[config.mk]
export PLATFORM = asap7
export DESIGN_NAME = mem_axi_master_bridge
export DESIGN_NICKNAME = d
export VERILOG_FILES = /design/src/rtl/mem_axi_master_bridge.sv
export SDC_FILE = /design/constraint.sdc
export NUM_CORES = 1
export LEC_CHECK = 0
export BUFFER_PORTS_ARGS = -buffer_cell BUFx4_ASAP7_75t_R
export CORE_MARGIN = 2
export CORE_UTILIZATION = 47
export CORNER = BC
export CTS_BUF_LIST = BUFx4_ASAP7_75t_R
export DETAILED_ROUTE_END_ITERATION = 10
export PLACE_DENSITY = 0.82
export RECOVER_POWER = 100
export SLEW_MARGIN = 40
export SYNTH_ARGS = -nofsm -noshare
export SYNTH_HDL_FRONTEND = slang
export SYNTH_SLANG_ARGS = --single-unit
[constraint.sdc]
# times in ps, capacitances in fF
create_clock -name clk -period 230 [get_ports clk]
set_input_delay 34.5 -clock clk [delete_from_list [all_inputs] [get_ports clk]]
set_output_delay 34.5 -clock clk [all_outputs]
set_load 1 [all_outputs]
[src/rtl/mem_axi_master_bridge.sv]
// mem_axi_master_bridge
// Turns single-word memory requests (req/gnt/r_valid) into single-beat AXI4 master
// transactions. Only one transaction is in flight at a time.
//
// Ports:
//   clk, rst_n                 clock, asynchronous active-low reset
//   data_req_i .. data_be_i    memory-side request (wen: 0 = store, 1 = load)
//   data_gnt_o                 request accepted this cycle (IDLE only)
//   data_r_valid_o             one-cycle response pulse for loads and stores
//   data_r_rdata_o             load data, held until the next load response
//   data_err_o                 response was SLVERR/DECERR
//   AXI_master_aw*/w*/b*       AXI4 write address, data and response channels
//   AXI_master_ar*/r*          AXI4 read address and data channels
module mem_axi_master_bridge #(
   parameter int unsigned AXI_ID_WIDTH   = 2,
   parameter int unsigned AXI_ADDR_WIDTH = 10,
   parameter int unsigned AXI_DATA_WIDTH = 32,
   parameter int unsigned AXI_USER_WIDTH = 10,
   parameter int unsigned AXI_ID         = 0
) (
   input  logic                        clk,
   input  logic                        rst_n,
   // Memory-protocol slave side
   input  logic                        data_req_i,
   input  logic [AXI_ADDR_WIDTH-1:0]   data_add_i,
   input  logic                        data_wen_i,
   input  logic [AXI_DATA_WIDTH-1:0]   data_wdata_i,
   input  logic [AXI_DATA_WIDTH/8-1:0] data_be_i,
   output logic                        data_gnt_o,
   output logic                        data_r_valid_o,
   output logic [AXI_DATA_WIDTH-1:0]   data_r_rdata_o,
   output logic                        data_err_o,
   // AXI write address channel
   output logic [AXI_ID_WIDTH-1:0]     AXI_master_awid,
   output logic [AXI_ADDR_WIDTH-1:0]   AXI_master_awaddr,
   output logic [7:0]                  AXI_master_awlen,
   output logic [2:0]                  AXI_master_awsize,
   output logic [1:0]                  AXI_master_awburst,
   output logic                        AXI_master_awlock,
   output logic [3:0]                  AXI_master_awcache,
   output logic [2:0]                  AXI_master_awprot,
   output logic [3:0]                  AXI_master_awregion,
   output logic [3:0]                  AXI_master_awqos,
   output logic [AXI_USER_WIDTH-1:0]   AXI_master_awuser,
   output logic                        AXI_master_awvalid,
   input  logic                        AXI_master_awready,
   // AXI write data channel
   output logic [AXI_DATA_WIDTH-1:0]   AXI_master_wdata,
   output logic [AXI_DATA_WIDTH/8-1:0] AXI_master_wstrb,
   output logic                        AXI_master_wlast,
   output logic [AXI_USER_WIDTH-1:0]   AXI_master_wuser,
   output logic                        AXI_master_wvalid,
   input  logic                        AXI_master_wready,
   // AXI write response channel
   input  logic [AXI_ID_WIDTH-1:0]     AXI_master_bid,
   input  logic [1:0]                  AXI_master_bresp,
   input  logic [AXI_USER_WIDTH-1:0]   AXI_master_buser,
   input  logic                        AXI_master_bvalid,
   output logic                        AXI_master_bready,
   // AXI read address channel
   output logic [AXI_ID_WIDTH-1:0]     AXI_master_arid,
   output logic [AXI_ADDR_WIDTH-1:0]   AXI_master_araddr,
   output logic [7:0]                  AXI_master_arlen,
   output logic [2:0]                  AXI_master_arsize,
   output logic [1:0]                  AXI_master_arburst,
   output logic                        AXI_master_arlock,
   output logic [3:0]                  AXI_master_arcache,
   output logic [2:0]                  AXI_master_arprot,
   output logic [3:0]                  AXI_master_arregion,
   output logic [3:0]                  AXI_master_arqos,
   output logic [AXI_USER_WIDTH-1:0]   AXI_master_aruser,
   output logic                        AXI_master_arvalid,
   input  logic                        AXI_master_arready,
   // AXI read data channel
   input  logic [AXI_ID_WIDTH-1:0]     AXI_master_rid,
   input  logic [AXI_DATA_WIDTH-1:0]   AXI_master_rdata,
   input  logic [1:0]                  AXI_master_rresp,
   input  logic                        AXI_master_rlast,
   input  logic [AXI_USER_WIDTH-1:0]   AXI_master_ruser,
   input  logic                        AXI_master_rvalid,
   output logic                        AXI_master_rready
);

   localparam int unsigned StrbWidth = AXI_DATA_WIDTH / 8;
   localparam logic [2:0]  AxSize    = 3'($clog2(StrbWidth));

   typedef enum logic [2:0] {
      StIdle,
      StWrite,
      StWrResp,
      StRead,
      StRdData
   } state_e;

   state_e                      state_q, state_d;
   logic [AXI_ADDR_WIDTH-1:0]   add_q, add_d;
   logic [AXI_DATA_WIDTH-1:0]   wdata_q, wdata_d;
   logic [StrbWidth-1:0]        be_q, be_d;
   logic                        aw_done_q, aw_done_d;
   logic                        w_done_q, w_done_d;
   logic                        r_valid_q, r_valid_d;
   logic                        err_q, err_d;
   logic [AXI_DATA_WIDTH-1:0]   rdata_q, rdata_d;

   logic aw_valid, w_valid, ar_valid, b_ready, r_ready, gnt;

   always_comb begin
      state_d   = state_q;
      add_d     = add_q;
      wdata_d   = wdata_q;
      be_d      = be_q;
      aw_done_d = aw_done_q;
      w_done_d  = w_done_q;
      r_valid_d = 1'b0;
      err_d     = err_q;
      rdata_d   = rdata_q;
      gnt       = 1'b0;
      aw_valid  = 1'b0;
      w_valid   = 1'b0;
      ar_valid  = 1'b0;
      b_ready   = 1'b0;
      r_ready   = 1'b0;

      unique case (state_q)
         StIdle: begin
            gnt = data_req_i;
            if (data_req_i) begin
               add_d     = data_add_i;
               wdata_d   = data_wdata_i;
               be_d      = data_be_i;
               aw_done_d = 1'b0;
               w_done_d  = 1'b0;
               state_d   = data_wen_i ? StRead : StWrite;
            end
         end
         StWrite: begin
            // AW and W retire independently; each valid drops after its own handshake.
            aw_valid = ~aw_done_q;
            w_valid  = ~w_done_q;
            if (aw_valid && AXI_master_awready) aw_done_d = 1'b1;
            if (w_valid && AXI_master_wready)   w_done_d  = 1'b1;
            if (aw_done_d && w_done_d)          state_d   = StWrResp;
         end
         StWrResp: begin
            b_ready = 1'b1;
            if (AXI_master_bvalid) begin
               r_valid_d = 1'b1;
               err_d     = AXI_master_bresp[1];
               state_d   = StIdle;
            end
         end
         StRead: begin
            ar_valid = 1'b1;
            if (AXI_master_arready) state_d = StRdData;
         end
         StRdData: begin
            r_ready = 1'b1;
            if (AXI_master_rvalid) begin
               rdata_d   = AXI_master_rdata;
               err_d     = AXI_master_rresp[1];
               r_valid_d = 1'b1;
               state_d   = StIdle;
            end
         end
         default: state_d = StIdle;
      endcase
   end

   always_ff @(posedge clk or negedge rst_n) begin
      if (!rst_n) begin
         state_q   <= StIdle;
         add_q     <= '0;
         wdata_q   <= '0;
         be_q      <= '0;
         aw_done_q <= 1'b0;
         w_done_q  <= 1'b0;
         r_valid_q <= 1'b0;
         err_q     <= 1'b0;
         rdata_q   <= '0;
      end else begin
         state_q   <= state_d;
         add_q     <= add_d;
         wdata_q   <= wdata_d;
         be_q      <= be_d;
         aw_done_q <= aw_done_d;
         w_done_q  <= w_done_d;
         r_valid_q <= r_valid_d;
         err_q     <= err_d;
         rdata_q   <= rdata_d;
      end
   end

   assign data_gnt_o     = gnt;
   assign data_r_valid_o = r_valid_q;
   assign data_r_rdata_o = rdata_q;
   assign data_err_o     = err_q;

   assign AXI_master_awid     = AXI_ID_WIDTH'(AXI_ID);
   assign AXI_master_awaddr   = add_q;
   assign AXI_master_awlen    = 8'd0;
   assign AXI_master_awsize   = AxSize;
   assign AXI_master_awburst  = 2'b01;
   assign AXI_master_awlock   = 1'b0;
   assign AXI_master_awcache  = 4'd0;
   assign AXI_master_awprot   = 3'd0;
   assign AXI_master_awregion = 4'd0;
   assign AXI_master_awqos    = 4'd0;
   assign AXI_master_awuser   = '0;
   assign AXI_master_awvalid  = aw_valid;

   assign AXI_master_wdata    = wdata_q;
   assign AXI_master_wstrb    = be_q;
   assign AXI_master_wlast    = 1'b1;
   assign AXI_master_wuser    = '0;
   assign AXI_master_wvalid   = w_valid;

   assign AXI_master_bready   = b_ready;

   assign AXI_master_arid     = AXI_ID_WIDTH'(AXI_ID);
   assign AXI_master_araddr   = add_q;
   assign AXI_master_arlen    = 8'd0;
   assign AXI_master_arsize   = AxSize;
   assign AXI_master_arburst  = 2'b01;
   assign AXI_master_arlock   = 1'b0;
   assign AXI_master_arcache  = 4'd0;
   assign AXI_master_arprot   = 3'd0;
   assign AXI_master_arregion = 4'd0;
   assign AXI_master_arqos    = 4'd0;
   assign AXI_master_aruser   = '0;
   assign AXI_master_arvalid  = ar_valid;

   assign AXI_master_rready   = r_ready;

   // Response IDs, user bits, rlast and the low resp bits carry no meaning here.
   logic unused_inputs;
   assign unused_inputs = ^{AXI_master_bid, AXI_master_buser, AXI_master_bresp[0],
                            AXI_master_rid, AXI_master_ruser, AXI_master_rresp[0],
                            AXI_master_rlast};

endmodule

==> Word level (Yosys, flattened, before mapping) <==
Index checks and enable logic that the tools add are counted.
{ "op_classes": {"n_reduce_logical": 11, "bitwise": 2, "n_eq_ne": 9, "muxes": 26} }
{ "ops": {"columns": ["operator", "n"], "rows": [
  ["2-to-1 mux 1 bit", 15],
  ["2-to-1 mux 3 bit", 5],
  ["case mux 3 bit (5 select lines)", 1],
  ["inequality test 2 bit, second input constant", 5],
  ["case mux 1 bit (2 select lines)", 4],
  ["equality test 3 x 2 -> 1 bit, second input constant", 2],
  ["AND reduction 2 bit", 3],
  ["AND reduction 5 bit", 1],
  ["nonzero test 2 bit", 2],
  ["equality test 3 x 1 -> 1 bit, second input constant", 1],
  ["equality test 3 bit, second input constant", 1],
  ["logical AND 1 bit", 3],
  ["zero test 3 bit", 1],
  ["AND reduction 3 bit", 1],
  ["2-to-1 mux 2 bit", 1],
  ["NOT 1 bit", 2]
]} }
{ "totals": {"in_bits": 116, "regBits": 85, "wordCells": 57} }

==> Longest topological paths before layout <==
Gate-level depths: netlist of the first run.
{ "logic_depth": {"depth_word": 7, "ltp_mapped": 8} }

==> Worst setup path before layout of the first run <==
No wires, ideal clock.
{ "synth_path": {"path_kind": "reg-to-reg", "from": "register state_q[1]", "to": "register rdata_q[11], in the netlist data_r_rdata_o[11]", "stages_incl_launch_ff": 9, "slack_ps": 66.1, "period_less_slack_ps": 163.9, "n_path_buf": 3, "setup_ps": 14.6, "arrival_time_ps": 149.3, "path_cell_list": "DFFASRHQNx1 -> BUFx6f -> NAND2x2 -> NOR2x2 -> AND2x4 -> BUFx12f -> BUFx12f -> NOR2x1 -> AO21x2"} }
{ "synth_between": {"elab_chain_cells": 2} }
{ "synth_rtl": {"columns": ["element", "line_no", "source"], "rows": [
  ["from (decl)", "95", "state_e state_q, state_d;"],
  ["from (signal assigned)", "171", "state_q <= StIdle;"],
  ["from (signal assigned)", "181", "state_q <= state_d;"],
  ["equality test 3 bit", "124", "unique case (state_q)"],
  ["AND reduction 2 bit (no source line)", null, null],
  ["to (signal assigned)", "189", "rdata_q <= rdata_d;"],
  ["to (decl)", "103", "logic [AXI_DATA_WIDTH-1:0] rdata_q, rdata_d;"]
]} }
Every way passes these cells.
A chain may end at the register's enable or synchronous reset.

==> Worst setup path in the final report of the first run <==
{ "layout_path": {"from": "register state_q[2]", "to": "register rdata_q[10], in the netlist data_r_rdata_o[10]"} }
The elaborated chain is that of the path after synthesis.

==> run metrics, run 1 <==
Post-Syn Area per Cell=0.131 µm²; RSZ-0062 raised after global routing=false; share of synthesized registers carrying an async set or reset=100%; total CTS buffers=9; largest net degree at the start of global routing=86; Ys Warns=1; CP required=265 ps; Setup-failing EPs final=0; nature of the critical path startpoint=register; Max Cap Viol=0; n_diodes=0; clock network power share=about a tenth; Worst-path clk slew=20 ps; maximum clock frequency=4.62 GHz; Netlist cell types=26; measured slew at the worst slew-check pin=305 ps; RR Endpoint=data_r_rdata_o[10]; GR Util All Layers=around 8.0%; vias per cell=5.43; kind of critical path=register to register; min-delay worst type=input pin to register; Synth top area share=50.3%; setup TNS=0 ps; Longest Clk Path Bufs=2; prevailing post-synth register cell=DFFASRHQNx1; Rel. slew slack=4.76%; Horiz. Die Dim=15.7 µm; leak pwr=38.8 nW; ratio of cells with drive above 1 in the final layout=33.4%; clock latency on the worst-skew pair=46 ps; CTS root buf=BUFx4; sw power=0.00105 W; Net Sw Frac=around a third; crit share post-route=between 90% and 100%; Commonest cells post-synth=104 x BUFx2, 88 x INVx1, 85 x DFFASRHQNx1; WHS=2.81 ps; quantity of I/O buffers inserted on ports=184; worst setup path end=data_r_rdata_o[10]; r2r worst-path depth=7; Syn Inst Count=roughly 500; Post-Route WL=1670 µm; CP Launch Point=state_q[2]; final worst slack=13.7 ps; Antenna Nets Post-Route=0; Syn-to-layout area delta=33.0%; CP max FO=21; routed via count=roughly 4.5k; Int Power=0.00208 W; H-tree depth=3; die area=246 µm²; Final Cell Area=85.1 µm²; first-pass GRT wire length=2490 µm; outcome=completed; placed cell areas=83.7 µm²; Core Area=132 µm²; Arr. time, crit path=251 ps; power density over the cells=36800 nW/µm²; endpoint class of the critical path=register; grt ovf=0; synth top area cells=DFFASRHQNx1 50%, BUFx2 12%, NOR2x1 11%; setup slack at placement=38.6 ps; CTS Hold Bufs=0; GPL Wtd Cong=about 0.57; initial core utilization=48.6%; top-count cell post-synth=BUFx2; Die Ht=15.7 µm; maximum vdd drop=10.5 mV; Worst R2R Setup Slack=14 ps; post-route minimum period=216 ps; Final Hold Viols=0; Synth Register Bits=85; residual DRC count=0; sequential power share=37.9%; Comb pwr share=a little over half; leading area contributor after synthesis=DFFASRHQNx1; clk sinks=85; Slew Viols, Final=0; worst r2r src=state_q[2]; wire per inst=2.00 µm; DP HPWL=1420 µm; post-synthesis sequential area ratio=between 50% and 60%; vias in the first global route=4413; Cell Rows=42; initial drt markers=around 120; Post-Syn Area=approximately 64 µm²; IO Pins=305; CTS tree=built; # nets final=about 860; Layout Skew=2.62 ps; 1st-pass router iterations=4; Final Util=64.7%
==> stage by stage <==
stage	instances	power, W
3_5_place_dp	817	0.00286
2_1_floorplan	664	0.00222
6_report	836	0.00314
4_1_cts	835	0.00316
3_3_place_gp	817	0.00283
5_1_grt	836	0.00326
==> flip-flops by register name (all words and copies together), names as in the netlist, 3 cells and up <==
name / cells
AXI_master_araddr: 10
AXI_master_wdata: 32
AXI_master_wstrb: 4
data_r_rdata_o: 32
state_q: 3
==> power groups by stage <==
stage                     combinational (W)  sequential [W]  clock [W]
after floorplan                     0.00105         0.00117          0
after global placement              0.00162         0.00121          0
after detailed placement            0.00165         0.00121          0
after CTS                           0.00166         0.00119   0.000302
after global routing                0.00173         0.00121   0.000319
final                               0.00165         0.00119   0.000298
==> cell families (layout without fill, tap and decap cells) <==
logic type | after synthesis | in the layout | share of synthesized area, %
other | 2 | 178 | 0.137
flip-flops | 85 | 85 | 50.3
buffers and inverters | 212 | 300 | 22.2
AO/OA/AOI/OAI | 90 | 90 | 13.3
AND/OR/NAND/NOR | 99 | 99 | 14.0
==> layer usage <==
metal	wire length, µm	GRT usage [%]
M3	674	13.9
M4	289	6.19
M2	514	14.8
M6	0	0
M7	0	0
M5	193	5.24
==> what timing repair did <==
action	in CTS	in global routing
gates resized for setup	0	0
endpoints found under the setup margin	2	1
setup buffers	2	1
==> area by class of cell <==
cell class	count	area [µm²]
tie cells	178	7.79
clock inverters	6	0.379
inverters	88	3.85
well taps	84	2.45
flip-flops and latches	85	32.2
repair buffers	196	20.0
multi-input cells	189	17.4
fillers	710	46.5
clock buffers	10	1.02
==> layout by cell type (no fill, tap or decap), types with 28 or more instances in the layout <==
cell / netlist / layout
AO21x2: 28 / 28
BUFx4: 0 / 193
DFFASRHQNx1: 85 / 85
TIEHIx1: 1 / 90
AO21x1: 53 / 53
TIELOx1: 1 / 88
NOR2x1: 78 / 79
INVx1: 88 / 88
==> worst max-delay path: stages, from the launching register on <==
cell and delay (ps):
DFFASRHQNx1 47, BUFx2 18, BUFx2 21, NOR2x2 14, AND2x2 39, BUFx6f 30
NOR2x1 9, AO21x2 13
==> how the worst min path moves through the flow <==
stage,to,startpoint,slack [ps],depth (start not counted)
6_report,AXI_master_wdata[27],data_wdata_i[27],3,2
5_1_grt,AXI_master_wdata[19],data_wdata_i[19],0.07,2
4_1_cts,AXI_master_wdata[27],data_wdata_i[27],2,2
3_5_place_dp,AXI_master_wdata[6],AXI_master_wdata[6],49,2
3_3_place_gp,AXI_master_wdata[6],AXI_master_wdata[6],49,2
2_1_floorplan,AXI_master_araddr[0],rst_n,18,0
(Power assumes the default switching activity.)
==> inputs of run 2 (changes only) <==
Settings changed: CORE_UTILIZATION 47 to 40, PLACE_DENSITY 0.82 to 0.71.
==> run 2 against run 1 <==
Die area grew 13%. Total power grew 0.41%. Largest cell class unchanged. Sequential share of layout area shrank 1.0 points. Wire length grew 3.8%. Maximum frequency shrank 0.91%. Register-to-register slack lost 2 ps. Critical path type is now register to output port.
==> run metrics, run 2 (synthesized netlist as in run 1, its figures left out) <==
Comb pwr share=52.6%; die area=277 µm²; post-route minimum period=218 ps; Die Ht=16.7 µm; nature of the critical path startpoint=register; Int Power=0.00209 W; fin cells=just under 900; Rel. slew slack=42.4%; initial drt markers=approximately 140; RSZ-0062 raised after global routing=false; register area=32.2 µm²; quantity of I/O buffers inserted on ports=approximately 180; largest net degree at the start of global routing=50; min-delay worst type=input pin to register; power density over the cells=36000 nW/µm²; clk sinks=85; Syn-to-layout area delta=36.7%; wire per inst=just under 2 µm; n_diodes=0; IO Pins=305; commonest non-fill, non-tap cells in the layout=193 x BUFx4, 90 x TIEHIx1, 88 x INVx1, 88 x TIELOx1, 85 x DFFASRHQNx1; clock network power share=9.6%; # fillers=830; maximum clock frequency=roughly 4.6 GHz; Layout Skew=2.42 ps; CTS tree=built; setup TNS=0 ps; vias per cell=5.36; endpoint class of the critical path=output port; Net Sw Frac=about 34%; Worst-path clk slew=19 ps; initial core utilization=41.0%; kind of critical path=register to output port; routed via count=~4.7k; M2 Routed Length=573 µm; Final Hold Viols=0; 1st-pass router iterations=4; outcome=completed; maximum vdd drop=~6.1 mV; placed cell areas=84.1 µm²; first-pass GRT wire length=about 2600 µm; multi-input logic area=between 15 and 20 µm²; CTS root buf=BUFx4; Slew Viols, Final=0; Arr. time, crit path=184 ps; # nets final=897; Final Cell Area=87.6 µm²; Setup-failing EPs final=0; DR WL M3=689 µm; Cell Rows=46; leak pwr=39.8 nW; H-tree depth=3; Horiz. Die Dim=between 15 and 20 µm; GPL Wtd Cong=0.572; total CTS buffers=9; grt ovf=0; commonest non-fill, non-tap cell in the layout=BUFx4; Antenna Nets Post-Route=0; measured slew at the worst slew-check pin=roughly 180 ps; Post-Route WL=1740 µm; Final Util=56.0%; GR Util All Layers=around 7.3%; post-CTS sizing=0; clock latency on the worst-skew pair=roughly 47 ps; sw power=0.00106 W; Longest Clk Path Bufs=2; vias in the first global route=about 4.4k; Placed Cells=827; setup slack at placement=30.9 ps; wire length on M4=296 µm; Max Cap Viol=0; sequential power share=a little under two fifths; final worst slack=11.7 ps; DP HPWL=approximately 1400 µm; residual DRC count=0; ratio of cells with drive above 1 in the final layout=36.3%; crit share post-route=94.9%; CP required=between 150 and 200 ps; Core Area=156 µm²; CP max FO=7
==> run 2: critical path: stages (launching register included) <==
cell and delay [ps]:
DFFASRHQNx1 45, BUFx3 21, NAND2x1 12, NOR2x1 18, AND2x2 21, BUFx4 18
==> run 2: worst paths after layout <==
check / start / endpoint / slack, ps / cells past startpoint
hold / removal: data_wdata_i[3] / AXI_master_wdata[3] / 3 / 2
max in group asynchronous: rst_n / w_done_q / 88 / 3
setup / recovery: state_q[1] / AXI_master_awvalid / 12 / 5
hold reg to reg: AXI_master_wdata[6] / AXI_master_wdata[6] / 50 / 2
setup reg to reg: state_q[0] / data_r_rdata_o[14] / 12 / 6
min in group asynchronous: rst_n / data_r_rdata_o[22] / 21 / 2
==> run 2: per-stage QoR <==
stage          hold slack (ps)  total power, W
2_1_floorplan             17.6         0.00222
3_3_place_gp              49.2         0.00284
3_5_place_dp              49.5         0.00286
4_1_cts                  0.530         0.00317
5_1_grt                 0.0815         0.00328
6_report                  3.08         0.00315
==> run 2: routing by layer <==
metal / share of wire [%] / vias to the layer above / track usage (%)
M1: - / 1766 / -
M2: 33 / 2331 / 14.0
M3: 40 / 442 / 12.0
M4: 17 / 164 / 6.04
M5: 10 / 0 / 4.86
M6: 0 / 0 / 0
M7: 0 / - / 0
==> run 2: what timing repair did <==
action,in CTS,in global routing
endpoints found under the setup margin,2,2
endpoints found under the hold margin,1,30
setup buffers,3,1
pin swaps,0,0
gates cloned,0,0
hold buffers,1,30
==> run 2: cell type report <==
| class | instances | area share (%) |
|---|---|---|
| multi-input cells | 189 | 19.9 |
| flip-flops and latches | 85 | 36.8 |
| repair buffers | 230 | 25.3 |
| clock inverters | 6 | 0.433 |
| tie cells | 178 | 8.89 |
| well taps | 92 | 3.06 |
| clock buffers | 10 | 1.17 |
| inverters | 88 | 4.40 |
==> run 2: power by group through the flow <==
stage               Clock, W  Sequential, W  Combinational [W]
CTS                 0.000308        0.00119            0.00167
global route        0.000325        0.00121            0.00175
global placement           0        0.00121            0.00163
floorplan                  0        0.00117            0.00105
finish              0.000302        0.00119            0.00166
detailed placement         0        0.00121            0.00164
==> inputs of run 3 (changes only) <==
Settings changed: REMOVE_ABC_BUFFERS set to 1.
==> run 3 against run 2 <==
Cell count down 2.1%. Non-clock buffer count down 18. Wire length down 2.6%. Largest cell class unchanged. Maximum frequency down 0.27%. Clock skew down 0.11 ps. Critical path depth up 1. Count of clock-buffer cells in the layout unchanged. Critical endpoint is now data_r_rdata_o[18]. Combinational power about the same. Worst hold slack about the same. Worst setup slack worse by 0.59 ps. Utilization down 0.83 points.
==> run metrics, run 3 (synthesized netlist as in run 1, its figures left out) <==
outcome=completed; clk sinks=85; worst r2r src=state_q[0]; n_diodes=0; maximum clock frequency=4.57 GHz; final worst slack=11.1 ps; CP Launch Point=state_q[0]; vias per cell=5.32; Longest Clk Path Bufs=2; nature of the critical path startpoint=register; ratio of cells with drive above 1 in the final layout=34.9%; CTS tree=built; routed via count=4575; Worst R2R Setup Slack=11 ps; r2r worst-path depth=6; Setup-failing EPs final=0; setup slack at placement=about 37 ps; initial core utilization=41.0%; Horiz. Die Dim=16.7 µm; die area=277 µm²; worst hold start=data_wdata_i[4]; Max Cap Viol=0; # fillers=860; commonest non-fill, non-tap cells in the layout=193 x BUFx4, 90 x TIEHIx1, 88 x INVx1, 88 x TIELOx1, 85 x DFFASRHQNx1; RR Endpoint=data_r_rdata_o[18]; Slew Viols, Final=0; clock latency on the worst-skew pair=47 ps; GPL Wtd Cong=0.551; residual DRC count=0; IO Pins=305; DP HPWL=1390 µm; DR WL M3=672 µm; hold endpoint=AXI_master_wdata[4]; measured slew at the worst slew-check pin=292 ps; Worst-path clk slew=roughly 19 ps; Core Area=approximately 160 µm²; power density over the cells=between 30000 and 40000 nW/µm²; Die Ht=16.7 µm; Syn-to-layout area delta=34.7%; initial drt markers=96; wire length on M4=between 200 and 300 µm; min-delay worst type=input pin to register; Rel. slew slack=8.88%; RSZ-0062 raised after global routing=false; CTS root buf=BUFx4; leak pwr=39.0 nW; kind of critical path=register to register; fin cells=between 800 and 900; total CTS buffers=9; CP max FO=20; CP required=265 ps; Placed Cells=824; hold path depth=2; first-pass GRT wire length=around 2600 µm; Layout Skew=2.31 ps; M2 Routed Length=roughly 560 µm; post-CTS sizing=0; GR Util All Layers=between 7 and 8%; crit share post-route=95.2%; Antenna Nets Post-Route=0; post-route minimum period=~220 ps; grt ovf=0; # nets final=between 800 and 900; Final Hold Viols=0; commonest non-fill, non-tap cell in the layout=BUFx4; Post-Route WL=around 1700 µm; endpoint class of the critical path=register; 1st-pass router iterations=3; maximum vdd drop=just over 6 mV; vias in the first global route=about 4.5k; wire per inst=a little under 2 µm; quantity of I/O buffers inserted on ports=roughly 180; largest net degree at the start of global routing=86; H-tree depth=3; Cell Rows=between 40 and 50; Arr. time, crit path=254 ps
[run 3: changes by cell type in the layout (fill, tap and decap cells not counted)]
cell and delta:
NOR2x2 -1, NAND2x2 +1, BUFx6f +1, AND4x1 -1, BUFx2 -18, AND4x2 +1, NOR2x1 +1, BUFx3 -1
AND2x4 -1, AND2x2 +1, NAND2x1 -1
[run 3: per-layer routing]
metal | vias up | global-route usage [%] | share of wire, %
M3 | 379 | 12.2 | 40
M2 | 2293 | 13.0 | 33
M7 | - | 0 | 0
M5 | 2 | 5.10 | 11
M6 | 0 | 0 | 0
M1 | 1730 | - | -
M4 | 171 | 5.77 | 15
[run 3: metrics by stage]
step | total power (W) | setup TNS [ps] | cell area, µm² | hold slack [ps] | utilization, %
2_1_floorplan | 0.00214 | -6892 | 61.4 | 17.6 | -
3_3_place_gp | 0.00282 | 0 | 83.7 | 49.3 | 53.6
3_5_place_dp | 0.00284 | 0 | 83.7 | 49.4 | 53.6
4_1_cts | 0.00316 | 0 | 85.4 | 0.682 | 54.6
5_1_grt | 0.00326 | 0 | 86.3 | 0.0685 | 55.2
6_report | 0.00313 | 0 | 86.3 | 3.05 | 55.2
[run 3: worst max-delay path by stage]
stage / end / slack, ps
final: data_r_rdata_o[18] / 11
after global routing: AXI_master_wvalid / 1
after CTS: AXI_master_wvalid / 10
after detailed placement: data_r_rdata_o[18] / 37
after global placement: data_r_rdata_o[30] / 39
after floorplan: AXI_master_wdata[6] / -144
[run 3: repair_timing]
item / CTS / global route
hold buffers: 0 / 17
endpoints found under the hold margin: 0 / 17
setup buffers: 3 / 0
setup endpoints to repair: 2 / 0
[run 3: layout make-up]
class,count,area [µm²],share of cell area [%]
tie cells,178,7.79,9.02
repair buffers,212,20.9,24.2
well taps,92,2.68,3.11
clock inverters,6,0.379,0.439
multi-input cells,189,17.4,20.2
flip-flops and latches,85,32.2,37.3
inverters,88,3.85,4.46
clock buffers,10,1.02,1.18
[run 3: worst max-delay path: stages (launching register included)]
cell and delay (ps):
DFFASRHQNx1 66, NAND2x2 21, NOR2x1 17, AND2x2 35, BUFx3 36, NOR2x1 12
AO21x2 14
[run 3: power breakdown]
group	internal [W]	switching [W]
registers	0.000975	0.000218
logic	0.000991	0.000640
clock network	0.000114	0.000190
